File: config.mk
export PLATFORM = ihp-sg13g2
export DESIGN_NAME = shake_squeeze_ctrl
export DESIGN_NICKNAME = d
export VERILOG_FILES = /design/src/rtl/shake_pkg.sv /design/src/rtl/rate_lane_mux.sv /design/src/rtl/shake_squeeze_ctrl.sv
export SDC_FILE = /design/constraint.sdc
export NUM_CORES = 1
export LEC_CHECK = 0
export BUFFER_PORTS_ARGS = -buffer_cell sg13g2_buf_4
export CORE_AREA = 30 30 376 379
export DETAILED_ROUTE_END_ITERATION = 7
export DIE_AREA = 0 0 406 409
export GPL_ROUTABILITY_DRIVEN = 0
export PLACE_DENSITY = 0.37
export SYNTH_ARGS = -nofsm -noshare
export SYNTH_HDL_FRONTEND = slang
export SYNTH_SLANG_ARGS = --single-unit
File: constraint.sdc
create_clock -name clock -period 3.3 [get_ports clock]
set_input_delay 0.33 -clock clock [delete_from_list [all_inputs] [get_ports clock]]
set_output_delay 0.33 -clock clock [all_outputs]
set_load 0.01 [all_outputs]
File: src/rtl/shake_pkg.sv
// shake_pkg: shared SHAKE256 constants and controller state encoding
package shake_pkg;
  localparam int LANE_W = 64;
  localparam int RATE_WORDS = 17;
  localparam int ROUNDS = 24;
  typedef enum logic [1:0] {IDLE, EMIT, PERMUTE, FIN} squeeze_state_e;
endpackage

File: src/rtl/rate_lane_mux.sv
// rate_lane_mux: selects one lane of the rate block by index
module rate_lane_mux
  import shake_pkg::*;
#(
  parameter int W = LANE_W,
  parameter int N = RATE_WORDS,
  parameter int SEL_W = $clog2(N)
) (
  input  logic [N*W-1:0]   lanes_i,
  input  logic [SEL_W-1:0] sel_i,
  output logic [W-1:0]     lane_o
);
  // out-of-range indices yield zero rather than aliasing another lane
  always_comb begin
    lane_o = '0;
    for (int i = 0; i < N; i++) lane_o = (sel_i == SEL_W'(i)) ? lanes_i[i*W +: W] : lane_o;
  end
endmodule

File: src/rtl/shake_squeeze_ctrl.sv
// shake_squeeze_ctrl: streams SHAKE256 rate lanes and schedules permutations between blocks
module shake_squeeze_ctrl
  import shake_pkg::*;
#(
  parameter int LEN_W = 12
) (
  input  logic                         clock,
  input  logic                         reset,
  input  logic                         start,
  input  logic [LEN_W-1:0]             out_words,
  input  logic [RATE_WORDS*LANE_W-1:0] state_in,
  output logic                         round_en,
  output logic [4:0]                   round_idx,
  output logic [LANE_W-1:0]            dout,
  output logic                         dout_valid,
  input  logic                         dout_ready,
  output logic                         dout_last,
  output logic                         busy,
  output logic                         done
);
  localparam logic [4:0] LAST_LANE = 5'(RATE_WORDS - 1);
  localparam logic [4:0] LAST_ROUND = 5'(ROUNDS - 1);
  localparam logic [LEN_W-1:0] ONE = LEN_W'(1);
  squeeze_state_e state_q, state_d;
  logic [LEN_W-1:0] rem_q, rem_d;
  logic [4:0] widx_q, widx_d, rcnt_q, rcnt_d;
  logic [LANE_W-1:0] lane;
  logic hs;
  assign hs = dout_valid && dout_ready;
  rate_lane_mux u_mux (
    .lanes_i(state_in),
    .sel_i  (widx_q),
    .lane_o (lane)
  );
  // dout is forced to zero whenever no lane is being offered
  assign dout = dout_valid ? lane : '0;
  // next-state: the last-lane check wins over the block-exhausted check, so exact multiples skip the trailing permutation
  always_comb begin
    state_d = state_q;
    rem_d = rem_q;
    widx_d = widx_q;
    rcnt_d = rcnt_q;
    unique case (state_q)
      IDLE: if (start) begin
        state_d = (out_words != '0) ? EMIT : FIN;
        rem_d = out_words;
        widx_d = '0;
      end
      EMIT: if (hs) begin
        rem_d = rem_q - ONE;
        widx_d = (widx_q == LAST_LANE) ? '0 : widx_q + 5'd1;
        rcnt_d = '0;
        state_d = (rem_q == ONE) ? FIN : (widx_q == LAST_LANE) ? PERMUTE : EMIT;
      end
      PERMUTE: begin
        rcnt_d = rcnt_q + 5'd1;
        state_d = (rcnt_q == LAST_ROUND) ? EMIT : PERMUTE;
      end
      default: state_d = IDLE;
    endcase
  end
  // state, counters and registered output decodes of the next state
  always_ff @(posedge clock or negedge reset) begin
    if (!reset) begin
      state_q <= IDLE;
      rem_q <= '0;
      widx_q <= '0;
      rcnt_q <= '0;
      round_en <= 1'b0;
      round_idx <= '0;
      dout_valid <= 1'b0;
      dout_last <= 1'b0;
      busy <= 1'b0;
      done <= 1'b0;
    end else begin
      state_q <= state_d;
      rem_q <= rem_d;
      widx_q <= widx_d;
      rcnt_q <= rcnt_d;
      round_en <= state_d == PERMUTE;
      round_idx <= (state_d == PERMUTE) ? rcnt_d : '0;
      dout_valid <= state_d == EMIT;
      dout_last <= (state_d == EMIT) && (rem_d == ONE);
      busy <= (state_d == EMIT) || (state_d == PERMUTE);
      done <= state_d == FIN;
    end
  end
endmodule
# --- Word level (Yosys, flattened, before mapping) ---
# Cells that the tools add are included.
totals:
  register_bits: 34
  output_inout_bits: 74
  wordCells: 82
op_classes:
  add_sub_neg: 3
  n_eq_ne: 26
  mux: 35
  reduce_logical: 8
op_table:
  columns: ["operator", "n"]
  rows:
  - ["two-way mux 64 bit", 18]
  - ["== test 5 x 4 -> 1 bit, second input constant", 8]
  - ["two-way mux 5 bit", 5]
  - ["== test 12 x 1 -> 1 bit, second input constant", 2]
  - ["two-way mux 12 bit", 2]
  - ["one-hot mux 12 bit (2 select lines)", 1]
  - ["== test 5 x 3 -> 1 bit, second input constant", 4]
  - ["one-hot mux 5 bit (2 select lines)", 2]
  - ["two-way mux 2 bit", 6]
  - ["nonzero test 12 bit", 1]
  - ["subtractor 12 x 1 -> 12 bit, second input constant", 1]
  - ["adder 5 x 1 -> 5 bit, second input constant", 2]
  - ["== test 5 x 2 -> 1 bit, second input constant", 2]
  - ["== test 5 bit, second input constant", 2]
  - ["== test 2 bit, second input constant", 3]
  - ["one-hot mux 2 bit (3 select lines)", 1]
  - ["== test 5 x 1 -> 1 bit, second input constant", 1]
  - ["zero test 5 bit", 1]
  - ["== test 2 x 1 -> 1 bit, second input constant", 2]
  - ["inequality test 2 bit, second input constant", 2]
  - ["AND reduction 3 bit", 1]
  - ["logical AND 1 bit", 2]
  - ["zero test 2 bit", 1]
  - ["nonzero test 2 bit", 1]
  - ["logical OR 1 bit", 1]

# --- Depth between registers and ports, before layout ---
# Gate-level depths: netlist of the first run.
depth:
  ltp_word: 19
  ltp_mapped: 10
  mapped_depth_nobuf: 6

# --- Cells and area by module ---
# Synthesis of the first run repeated with hierarchy kept, for this count alone.
hier_totals:
  cells_unflattened: 1266
  hier_area_um2: 15038.2
by_module_without_submodules:
  columns: ["module", "instances", "cells_per_inst", "area_each_um2", "seq_area_each_um2"]
  rows:
  - ["rate_lane_mux", 1, 1005, 11164.7, 0.0]
  - ["shake_squeeze_ctrl", 1, 261, 3873.5, 1665.6]

# --- Least setup slack after synthesis of the first run ---
# OpenSTA, ideal clock, no wires.
synth_timing:
  path_type: "reg2out"
  start: "reg widx_q[2]"
  end: "out dout[4]"
  arrival_time_ps: 1095
  required_time_ps: 2970
  setup_slack_ps: 1875
  path_stages_with_launch: 10
  n_path_buf: 4
  path_cell_list: "dfrbpq_1 buf_2 nor4_1 and2_1 buf_2 buf_4 buf_2 a22oi_1 and4_1 a21oi_1"
synth_between:
  elab_chain_cells: 19
synth_lines:
  columns: ["element", "line", "rtl"]
  rows:
  - ["start, declared", "shake_squeeze_ctrl.sv:26", "logic [4:0] widx_q, widx_d, rcnt_q, rcnt_d;"]
  - ["start signal, assigned", "shake_squeeze_ctrl.sv:78", "widx_q <= widx_d;"]
  - ["zero test 5 bit", "rate_lane_mux.sv:16", "for (int i = 0; i < N; i++) lane_o = (sel_i == SEL_W'(i)) ? lanes_i[i*W +: W] : lane_o;"]
  - ["two-way mux 64 bit (16 in a row)", "rate_lane_mux.sv:16", null]
  - ["two-way mux 64 bit (*)", "rate_lane_mux.sv:16", null]
  - ["two-way mux 64 bit (*)", "shake_squeeze_ctrl.sv:36", "assign dout = dout_valid ? lane : '0;"]
  - ["end, declared", "shake_squeeze_ctrl.sv:14", "output logic [LANE_W-1:0] dout,"]
# Mark *: on every way between the ends. The rest lies on a longest branch, timed or not.

# --- Worst setup path in the final report of the first run ---
layout_timing:
  start: "reg widx_q[0]"
  end: "out dout[51]"
# Same word-level chain as after synthesis.

==> flow_summary_export.csv, run 1 <==
group,metric,value,unit
global_routing,grtUsagemetal4,1.07,%
power_and_ir_drop,irDropWorstVdd,7.06,mV
setup_path,ff2ff_path_depth,9,
synthesis,count_of_different_cell_masters_after_synthesis,34,
power_and_ir_drop,p_leak,5760,nW
sta,finClkSkew,0.00300,ns
drt,wl_metal4,10200,um
setup_path,end_kind,"output pin",
sta,slew_headroom,74.9,%
drt,totalWireLength,200000,um
clocking,tritoncts.num_buffers,9,
clocking,worst_skew_pair.late_latency,0.16,ns
clocking,clkSinkCount,34,
finish,final_layout_size_suffix_gt1_share,48.7,%
drt,ant_nets,0,
floorplanning,die_area,166000,um^2
floorplanning,initial_util,11.5,%
drt,route.vias.total,17774,
sta,final.period_utilization,82.7,%
setup_path,crit_arrival,2.40,ns
clocking,cts-root-buf,"sg13g2_buf_16",
drt,wl_metal3,97300,um
sta,report.final.setup_viol,0,
synthesis,synth_simple_gate_area_share,31.9,%
flow_run,max_cap_viol_count,0,
drt,drt_pre_antenna_iters,5,
synthesis,postSynthAreaPerCell,10.9,um^2
clocking,clock_tree_buffer_depth,2,
sta,max_clock_freq,0.367,GHz
synthesis,synth_seq_area_share,12.1,%
drt,drc_violation_count_after_routing,0,
synthesis,synthXorXnorAreaFrac,0.105,%
global_routing,grt_max_degree,9,
setup_path,path_max_fanout,8,
min_path,min_delay_path_depth,1,
global_routing,grt-busiest-layer,"Metal2",
global_routing,grt_overflow_total,0,
sta,fanout_violations,0,
min_path,hold_path_class,"reg -> reg",
clocking,cells_resized_by_post_cts_repair,0,
synthesis,syn_area,13800,um^2
floorplanning,well_tap_count,0,
drt,wirelength_metal2,90200,um
global_routing,grtUsagemetal2,32.5,%
synthesis,synth.net_count,2374,
drt,first_iter_violations,1698,
placement,dp.final_hpwl,185000,um
floorplanning,io_pins,1178,
sta,timing.setup.tns,0,ns
setup_path,critical_path_required,2.97,ns
finish,nets,3635,
global_routing,grt_usage,14.9,%
finish,final_common_cell,"sg13g2_buf_4",
synthesis,synthesis.yosys.warnings,1,
floorplanning,die_h,409,um
synthesis,yosys_register_bits,34,
power_and_ir_drop,power.total,0.00782,W
finish,antenna-diode-count,0,
floorplanning,count_of_standard_cell_rows,92,
global_routing,vias_in_the_first_global_route,18119,
status,outcome,"finished, final reports clean",
finish,area.growth.synth_to_final,129,%
power_and_ir_drop,power.density_cell_area,247,nW/um^2
placement,port-buffer-count,1177,
clocking,cts_tree,"done",
drt,post_drt_wl_per_cell,78.8,um
synthesis,postSynthCellCount,1270,
sta,timing.final.max_slew_violations,0,
setup_path,setup.worst_path.class,"reg -> out",
setup_path,r2r_setup_slack,1.44,ns
floorplanning,floorplan.die.width,406,um
global_routing,grt_antenna_before_repair,2,
synthesis,synth_flop_cell,"sg13g2_dfrbpq_1",
clocking,clk_pin_slew,0.02,ns
synthesis,yosysChipArea,13800,um^2
synthesis,yosys-mux-area-fraction,0.789,%
synthesis,synth_comb_area_leader,"compound AO/OA/AOI/OAI gates",
sta,worstMarginPinSlew,0.629,ns
sta,finalCriticalPeriod,2.73,ns
global_routing,use_metal3,26.2,%
synthesis,synth_compound_area_share,44.0,%
sta,grt_setup_unrepaired,"false",
drt,viasPerCell,7.01,
finish,mostFrequentLayoutCells,"1,182 x sg13g2_buf_4, 512 x sg13g2_a22oi_1, 183 x sg13g2_buf_1",
floorplanning,core,120000,um^2
clocking,cts_hold_buf,0,
clocking,ctsHtreeMaxLevel,3,
finish,fill_cells,8697,
setup_path,setup.worst_path.start_class,"register",
sta,finalHoldViolations,0,
clocking,postCtsSetupRepairBufs,0,
global_routing,grt_pass1_wl,242000,um
==> cell usage after synthesis (8+ instances only) <==
| master | n | area [um^2] |
|---|---|---|
| sg13g2_inv_1 | 26 | 142 |
| sg13g2_and2_1 | 20 | 181 |
| sg13g2_o21ai_1 | 16 | 145 |
| sg13g2_and4_1 | 11 | 160 |
| sg13g2_nand4_1 | 67 | 729 |
| sg13g2_nand2b_1 | 14 | 127 |
| sg13g2_nor2_1 | 87 | 631 |
| sg13g2_nor3_1 | 63 | 572 |
| sg13g2_nand3_1 | 68 | 617 |
| sg13g2_nand2_1 | 123 | 893 |
| sg13g2_buf_1 | 35 | 254 |
| sg13g2_buf_2 | 103 | 934 |
| sg13g2_nor2b_1 | 8 | 72.6 |
| sg13g2_a21oi_1 | 20 | 181 |
| sg13g2_dfrbpq_1 | 34 | 1670 |
| sg13g2_a221oi_1 | 10 | 145 |
| sg13g2_a22oi_1 | 512 | 5550 |
==> cell type report <==
type                            count  area (um^2)  share of cell area [%]
Clock buffer                        9          408                    1.29
Clock inverter                      6         32.7                   0.103
Inverter                           26          142                   0.447
Multi-Input combinational cell   1062        10600                    33.6
Sequential cell                    34         1670                    5.26
Timing Repair Buffer             1398        18800                    59.3
==> worst max-delay path, cell delays in order, from the launching register on <==
cell,delay (ns)
sg13g2_dfrbpq_1,0.22
sg13g2_buf_1,0.18
sg13g2_nand2b_1,0.18
sg13g2_nor3_1,0.33
sg13g2_buf_2,0.24
sg13g2_buf_1,0.27
sg13g2_buf_1,0.29
sg13g2_a22oi_1,0.19
sg13g2_nand4_1,0.10
sg13g2_nor3_1,0.05
sg13g2_nor2_1,0.06
sg13g2_buf_4,0.12
==> flip-flops by register name, indices dropped and copies added (netlist names) <==
signal,flops
busy,1
done,1
dout_last,1
dout_valid,1
rcnt_q,5
rem_q,12
round_en,1
round_idx,5
state_q,2
widx_q,5
==> kinds of logic after synthesis <==
family	count (synthesis)
flops	34
xor+xnor	1
buf+inv	174
mux	6
compound gates	562
simple gates	493
==> through the flow <==
stage / area, um^2 / setup slack [ns] / utilization (%) / hold slack, ns / std cells
floorplan: 13800 / 1.87 / - / 0.282 / 1270
global placement: 31200 / 0.774 / 26.0 / 0.312 / 2520
detailed placement: 31200 / 0.740 / 26.0 / 0.312 / 2520
CTS: 31700 / 0.543 / 26.3 / 0.324 / 2535
global route: 31700 / 0.388 / 26.3 / 0.346 / 2535
finish: 31700 / 0.572 / 26.3 / 0.322 / 2535
==> per-layer routing <==
metal / vias up / part of all wire, %
Metal1: 7645 / -
Metal3: 884 / 49
Metal4: 76 / 5.1
Metal5: - / 1.0
Metal2: 9169 / 45
==> final timing paths <==
path / to / from
worst max register to register: dout_last$_DFF_PN0_ / widx_q[3]$_DFFE_PN0P_
max in group asynchronous: widx_q[1]$_DFFE_PN0P_ / reset
worst min register to register: rcnt_q[4]$_DFF_PN0_ / rcnt_q[4]$_DFF_PN0_
worst max-delay path: dout[51] / widx_q[0]$_DFFE_PN0P_
min in group asynchronous: rem_q[5]$_DFF_PN0_ / reset
worst min-delay path: rcnt_q[4]$_DFF_PN0_ / rcnt_q[4]$_DFF_PN0_
==> where the power goes <==
group          switching, W  internal [W]
registers         0.0000765      0.000697
clock network      0.000156      0.000401
logic               0.00365       0.00283
Power figures use the tool's default switching activity.
==> run 2, diff against run 1 <==
--- a/config.mk
+++ b/config.mk
@@ -10,7 +10,7 @@
 export DETAILED_ROUTE_END_ITERATION = 7
 export DIE_AREA = 0 0 406 409
 export GPL_ROUTABILITY_DRIVEN = 0
-export PLACE_DENSITY = 0.37
+export PLACE_DENSITY = 0.38
 export SYNTH_ARGS = -nofsm -noshare
 export SYNTH_HDL_FRONTEND = slang
 export SYNTH_SLANG_ARGS = --single-unit
==> constraint.sdc (replaced) <==
create_clock -name clock -period 2.4 [get_ports clock]
set_input_delay 0.24 -clock clock [delete_from_list [all_inputs] [get_ports clock]]
set_output_delay 0.24 -clock clock [all_outputs]
set_load 0.01 [all_outputs]
==> flow_summary_export.csv, run 2 (synthesis gave the netlist of run 1 again) <==
group,metric,value,unit
sta,report.final.setup_viol,0,
sta,finalHoldViolations,0,
finish,mostFrequentLayoutCells,"1,190 x sg13g2_buf_4, 512 x sg13g2_a22oi_1, 175 x sg13g2_buf_1",
floorplanning,io_pins,1178,
clocking,clkSinkCount,34,
setup_path,path_max_fanout,8,
sta,slew_headroom,83.4,%
clocking,tritoncts.num_buffers,9,
power_and_ir_drop,p_leak,5740,nW
sta,fanout_violations,0,
drt,post_drt_wl_per_cell,78.8,um
global_routing,grt_usage,15.2,%
drt,totalWireLength,203000,um
floorplanning,core,120000,um^2
drt,viasPerCell,7.04,
floorplanning,well_tap_count,0,
power_and_ir_drop,power.density_cell_area,343,nW/um^2
floorplanning,floorplan.die.width,406,um
setup_path,setup.worst_path.class,"reg -> out",
min_path,hold_path_class,"in -> reg",
setup_path,end_kind,"output pin",
flow_run,max_cap_viol_count,0,
global_routing,vias_in_the_first_global_route,18260,
finish,layout_cells_excl_fill,2572,
global_routing,grt_max_degree,9,
finish,area.growth.synth_to_final,134,%
drt,drt_pre_antenna_iters,5,
clocking,clock_tree_buffer_depth,2,
drt,first_iter_violations,1623,
sta,max_clock_freq,0.431,GHz
floorplanning,die_h,409,um
finish,fill_cells,8631,
global_routing,grt_overflow_total,0,
sta,final.period_utilization,96.6,%
clocking,cts-root-buf,"sg13g2_buf_16",
clocking,clk_pin_slew,0.02,ns
floorplanning,count_of_standard_cell_rows,92,
power_and_ir_drop,irDropWorstVdd,9.55,mV
finish,antenna-diode-count,0,
drt,ant_nets,0,
setup_path,crit_arrival,2.08,ns
finish,nets,3672,
finish,final_common_cell,"sg13g2_buf_4",
min_path,timing.hold.worst.start,"out_words[10]",
setup_path,setup.worst_path.start_class,"register",
global_routing,grt_pass1_wl,246000,um
finish,largest_register_ffs,12,
min_path,min_delay_path_depth,3,
placement,port-buffer-count,1177,
sta,finalCriticalPeriod,2.32,ns
sta,finalWorstSetupSlack,0.0811,ns
min_path,min_delay_endpoint,"rem_q[10]$_DFF_PN0_",
placement,post-place-ws,0.186,ns
setup_path,critPathLaunch,"widx_q[2]$_DFFE_PN0P_",
sta,timing.final.max_slew_violations,0,
drt,drc_violation_count_after_routing,0,
sta,finClkSkew,0.00242,ns
global_routing,grt_antenna_before_repair,2,
power_and_ir_drop,power.total,0.0111,W
clocking,cts_tree,"done",
setup_path,reg2reg_to,"round_idx[4]$_DFF_PN0_",
placement,dp.cells,2556,
clocking,worst_skew_pair.late_latency,0.16,ns
placement,dp.final_hpwl,187000,um
finish,utilization,26.9,%
finish,final_layout_size_suffix_gt1_share,50.0,%
sta,worstMarginPinSlew,0.417,ns
finish,regMostFlops,"rem_q",
setup_path,r2r_setup_slack,0.49,ns
floorplanning,die_area,166000,um^2
floorplanning,initial_util,11.5,%
drt,route.vias.total,18102,
clocking,cts_hold_buf,0,
clocking,ctsHtreeMaxLevel,3,
setup_path,critical_path_required,2.16,ns
status,outcome,"finished, final reports clean",
setup_path,timing.rr.start,"widx_q[1]$_DFFE_PN0P_",
setup_path,ff2ff_path_depth,10,
[run 2: cell types whose count changed in the layout (fill, tap and decap cells not counted), sizes merged]
cell / change
buf: +37
[run 2: final cells by class]
type | instances | area (um^2) | area share (%)
clock buffer | 9 | 408 | 1.26
clock inverter | 6 | 32.7 | 0.101
inverter | 26 | 142 | 0.438
multi-input combinational | 1062 | 10700 | 33.0
sequential | 34 | 1670 | 5.15
timing repair buffer | 1435 | 19400 | 60.1
[run 2: power by group]
part	internal [W]	switching, W
clock	0.000551	0.000213
sequential	0.000958	0.000100
combinational	0.00407	0.00519
total	0.00558	0.00551
[run 2: worst max-delay path: stages (launching register included)]
cell and delay (ns):
sg13g2_dfrbpq_1 0.24, sg13g2_buf_1 0.16, sg13g2_nand2b_1 0.21, sg13g2_nor3_1 0.20, sg13g2_buf_1 0.21, sg13g2_buf_1 0.26
sg13g2_a22oi_1 0.12, sg13g2_and4_1 0.17, sg13g2_a21oi_1 0.17, sg13g2_buf_4 0.16
[run 2: worst max path at each step]
stage                                     end  depth (start not counted)  slack, ns
after floorplan           dout_last$_DFF_PN0_                          8       1.03
final                                 dout[4]                          9       0.08
after detailed placement             dout[10]                         11       0.19
after CTS                            dout[57]                         11       0.06
after global placement               dout[10]                         11       0.20
after global routing                 dout[10]                         11      -0.02
[run 2: metrics by stage]
stage / instance area, um^2 / TNS (ns) / hold slack (ns)
2_1_floorplan: 13800 / 0 / 0.282
3_3_place_gp: 31800 / 0 / 0.312
3_5_place_dp: 31800 / 0 / 0.308
4_1_cts: 32300 / 0 / 0.253
5_1_grt: 32300 / -0.0471 / 0.266
6_report: 32300 / 0 / 0.263
[run 2: metal layers]
layer,global-route usage (%),vias up,wire [um]
Metal1,-,7724,-
Metal4,1.13,75,11100
Metal2,33.6,9335,92100
Metal3,26.4,968,98500
Metal5,0.157,-,1080
[run 2: repair_timing]
item | in CTS | in global routing
pin swaps | 0 | 4
setup buffers | 0 | 1
resized for setup | 1 | 13
endpoints found under the setup margin | 1 | 31
==> run 3, diff against run 2 <==
--- a/config.mk
+++ b/config.mk
@@ -5,12 +5,13 @@
 export SDC_FILE = /design/constraint.sdc
 export NUM_CORES = 1
 export LEC_CHECK = 0
+export ABC_AREA = 1
 export BUFFER_PORTS_ARGS = -buffer_cell sg13g2_buf_4
-export CORE_AREA = 30 30 376 379
+export CORE_AREA = 30 30 369 372
 export DETAILED_ROUTE_END_ITERATION = 7
-export DIE_AREA = 0 0 406 409
+export DIE_AREA = 0 0 399 402
 export GPL_ROUTABILITY_DRIVEN = 0
-export PLACE_DENSITY = 0.38
+export PLACE_DENSITY = 0.41
 export SYNTH_ARGS = -nofsm -noshare
 export SYNTH_HDL_FRONTEND = slang
 export SYNTH_SLANG_ARGS = --single-unit
==> flow_summary_export.csv, run 3 <==
group,metric,value,unit
sta,finalCriticalPeriod,2.30,ns
synthesis,synth_flop_cell,"sg13g2_dfrbpq_1",
finish,largest_register_ffs,12,
sta,worstMarginPinSlew,0.591,ns
synthesis,netlist.top_cell.by_area,"sg13g2_nand2_1",
synthesis,synth.most_common_cell,"sg13g2_nand2_1",
placement,dp.final_hpwl,188000,um
power_and_ir_drop,power.total,0.0104,W
setup_path,end_kind,"output pin",
synthesis,yosys_register_bits,34,
synthesis,yosysTopAreaCellShare,18.8,%
global_routing,grt_max_degree,9,
finish,antenna-diode-count,0,
drt,viasPerCell,6.55,
setup_path,setup.worst_path.class,"reg -> out",
setup_path,r2r_setup_slack,0.64,ns
status,outcome,"finished, final reports clean",
clocking,cts-root-buf,"sg13g2_buf_16",
global_routing,vias_in_the_first_global_route,19155,
sta,finClkSkew,0.00646,ns
finish,mostFrequentLayoutCells,"1,186 x sg13g2_buf_4, 408 x sg13g2_nand2_1, 214 x sg13g2_a22oi_1",
power_and_ir_drop,irDropWorstVdd,7.60,mV
floorplanning,io_pins,1178,
finish,final_common_cell,"sg13g2_buf_4",
global_routing,use_metal3,28.2,%
sta,finalWorstSetupSlack,0.102,ns
synthesis,netlist_top_cells_area,"sg13g2_nand2_1 19%, sg13g2_a22oi_1 15%, sg13g2_nor2b_1 11%, sg13g2_dfrbpq_1 11%, sg13g2_a221oi_1 6.3%",
finish,regMostFlops,"rem_q",
placement,port-buffer-count,1177,
power_and_ir_drop,p_leak,5320,nW
finish,final_layout_size_suffix_gt1_share,45.8,%
synthesis,postSynthAreaPerCell,10.1,um^2
synthesis,count_of_different_cell_masters_after_synthesis,28,
finish,fill_cells,8261,
setup_path,reg2reg_to,"round_idx[3]$_DFF_PN0_",
clocking,clk_pin_slew,0.02,ns
finish,nets,3967,
global_routing,grtUsagemetal2,34.9,%
drt,post_drt_wl_per_cell,71.2,um
synthesis,postSynthCellCount,1573,
setup_path,setup.worst_path.start_class,"register",
setup_path,ff2ff_path_depth,11,
drt,drt_pre_antenna_iters,5,
sta,final.period_utilization,95.8,%
clocking,cts_tree,"done",
power_and_ir_drop,power.density_cell_area,305,nW/um^2
finish,area.growth.synth_to_final,114,%
floorplanning,die_h,402,um
synthesis,synth_seq_area_share,10.5,%
sta,fanout_violations,0,
sta,max_clock_freq,0.435,GHz
sta,holdWs,0.303,ns
floorplanning,initial_util,13.8,%
setup_path,critical_path_required,2.16,ns
synthesis,synthesis.yosys.warnings,1,
floorplanning,die_area,160000,um^2
floorplanning,floorplan.die.width,399,um
sta,finalHoldViolations,0,
clocking,worst_skew_pair.late_latency,0.16,ns
clocking,ctsHtreeMaxLevel,3,
global_routing,grt-busiest-layer,"Metal2",
min_path,hold_path_class,"in -> async",
floorplanning,core,115000,um^2
global_routing,grtUsagemetal4,0.326,%
global_routing,grt_pass1_wl,247000,um
drt,ant_nets,0,
sta,slew_headroom,76.4,%
flow_run,max_cap_viol_count,0,
clocking,clkSinkCount,34,
setup_path,crit_arrival,2.06,ns
drt,first_iter_violations,1848,
drt,drc_violation_count_after_routing,0,
setup_path,crit_end,"dout[22]",
clocking,tritoncts.num_buffers,9,
setup_path,path_max_fanout,8,
floorplanning,count_of_standard_cell_rows,90,
global_routing,grt_usage,15.7,%
sta,timing.final.max_slew_violations,0,
floorplanning,well_tap_count,0,
clocking,cts_hold_buf,0,
synthesis,syn_area,15900,um^2
global_routing,grt_antenna_before_repair,0,
sta,report.final.setup_viol,0,
synthesis,synthTopCellsByCount,"410 x sg13g2_nand2_1, 214 x sg13g2_a22oi_1, 186 x sg13g2_nor2b_1",
global_routing,grt_overflow_total,0,
setup_path,timing.rr.start,"widx_q[2]$_DFFE_PN0P_",
placement,post-place-ws,0.123,ns
clocking,clock_tree_buffer_depth,2,
synthesis,synth.net_count,2677,
sta,grt_setup_unrepaired,"true",
drt,route.vias.total,18771,
drt,totalWireLength,204000,um
setup_path,critPathLaunch,"widx_q[4]$_DFFE_PN0P_",
-- run 3: changes by cell type after synthesis, sizes merged, moves of 41 or more --
| cell | change |
|---|---|
| nand2 | +295 |
| nor3 | -41 |
| a221oi | +59 |
| a22oi | -298 |
| nor2b | +181 |
| inv | +41 |
-- run 3: layout make-up --
| class | instances | area (um^2) | area share [%] |
|---|---|---|---|
| sequential | 34 | 1670 | 4.90 |
| multi-input combinational | 1345 | 12400 | 36.6 |
| inverter | 67 | 381 | 1.12 |
| timing repair buffer | 1406 | 19100 | 56.1 |
| clock buffer | 9 | 408 | 1.20 |
| clock inverter | 6 | 32.7 | 0.0961 |
-- run 3: worst min path at each step --
stage,startpoint,endpoint,cells after the start
floorplan,rcnt_q[0]$_DFF_PN0_,round_idx[0]$_DFF_PN0_,1
global placement,rcnt_q[0]$_DFF_PN0_,round_idx[0]$_DFF_PN0_,1
detailed placement,rcnt_q[0]$_DFF_PN0_,round_idx[0]$_DFF_PN0_,1
CTS,reset,rcnt_q[4]$_DFF_PN0_,1
global route,reset,dout_last$_DFF_PN0_,1
finish,reset,rcnt_q[4]$_DFF_PN0_,1
-- run 3: repair_timing --
| action | 4_1_cts | 5_1_grt |
|---|---|---|
| cloned | 0 | 0 |
| endpoints found under the setup margin | 11 | 29 |
| setup buffers | 0 | 4 |
| gates resized for setup | 2 | 17 |
| pin swaps | 0 | 3 |
-- run 3: worst max-delay path, cell delays in order, from the launching register on --
cell and delay (ns):
sg13g2_dfrbpq_1 0.23, sg13g2_inv_2 0.10, sg13g2_nand3_1 0.20, sg13g2_nor2_1 0.44, sg13g2_buf_8 0.21, sg13g2_buf_1 0.13, sg13g2_a221oi_1 0.10, sg13g2_and2_1 0.11
sg13g2_a21oi_1 0.19, sg13g2_buf_4 0.17
-- run 3: kinds of logic (layout without fill, tap and decap cells) --
| group | after synthesis | after routing | synth area share (%) |
|---|---|---|---|
| simple gates | 984 | 984 | 52.7 |
| compound gates | 361 | 361 | 25.5 |
| buf+inv | 194 | 1488 | 11.3 |
| flops | 34 | 34 | 10.5 |
-- run 3: power by group --
| part | switching, W | internal (W) |
|---|---|---|
| Clock | 0.000221 | 0.000551 |
| Combinational | 0.00477 | 0.00379 |
| Sequential | 0.0000857 | 0.000968 |
-- run 3: stage by stage --
step	utilization (%)	instances	instance area (um^2)	TNS (ns)
floorplan	-	1573	15900	0
detailed placement	29.0	2848	33400	0
finish	29.5	2867	34000	0
CTS	29.4	2863	33900	0
global route	29.5	2867	34000	-0.0298
global placement	29.0	2848	33400	0
-- run 3: metal layers --
| layer | vias up | routed length (um) |
|---|---|---|
| Metal2 | 9601 | 95100 |
| Metal5 | - | 862 |
| Metal1 | 8262 | - |
| Metal3 | 854 | 101000 |
| Metal4 | 54 | 7640 |
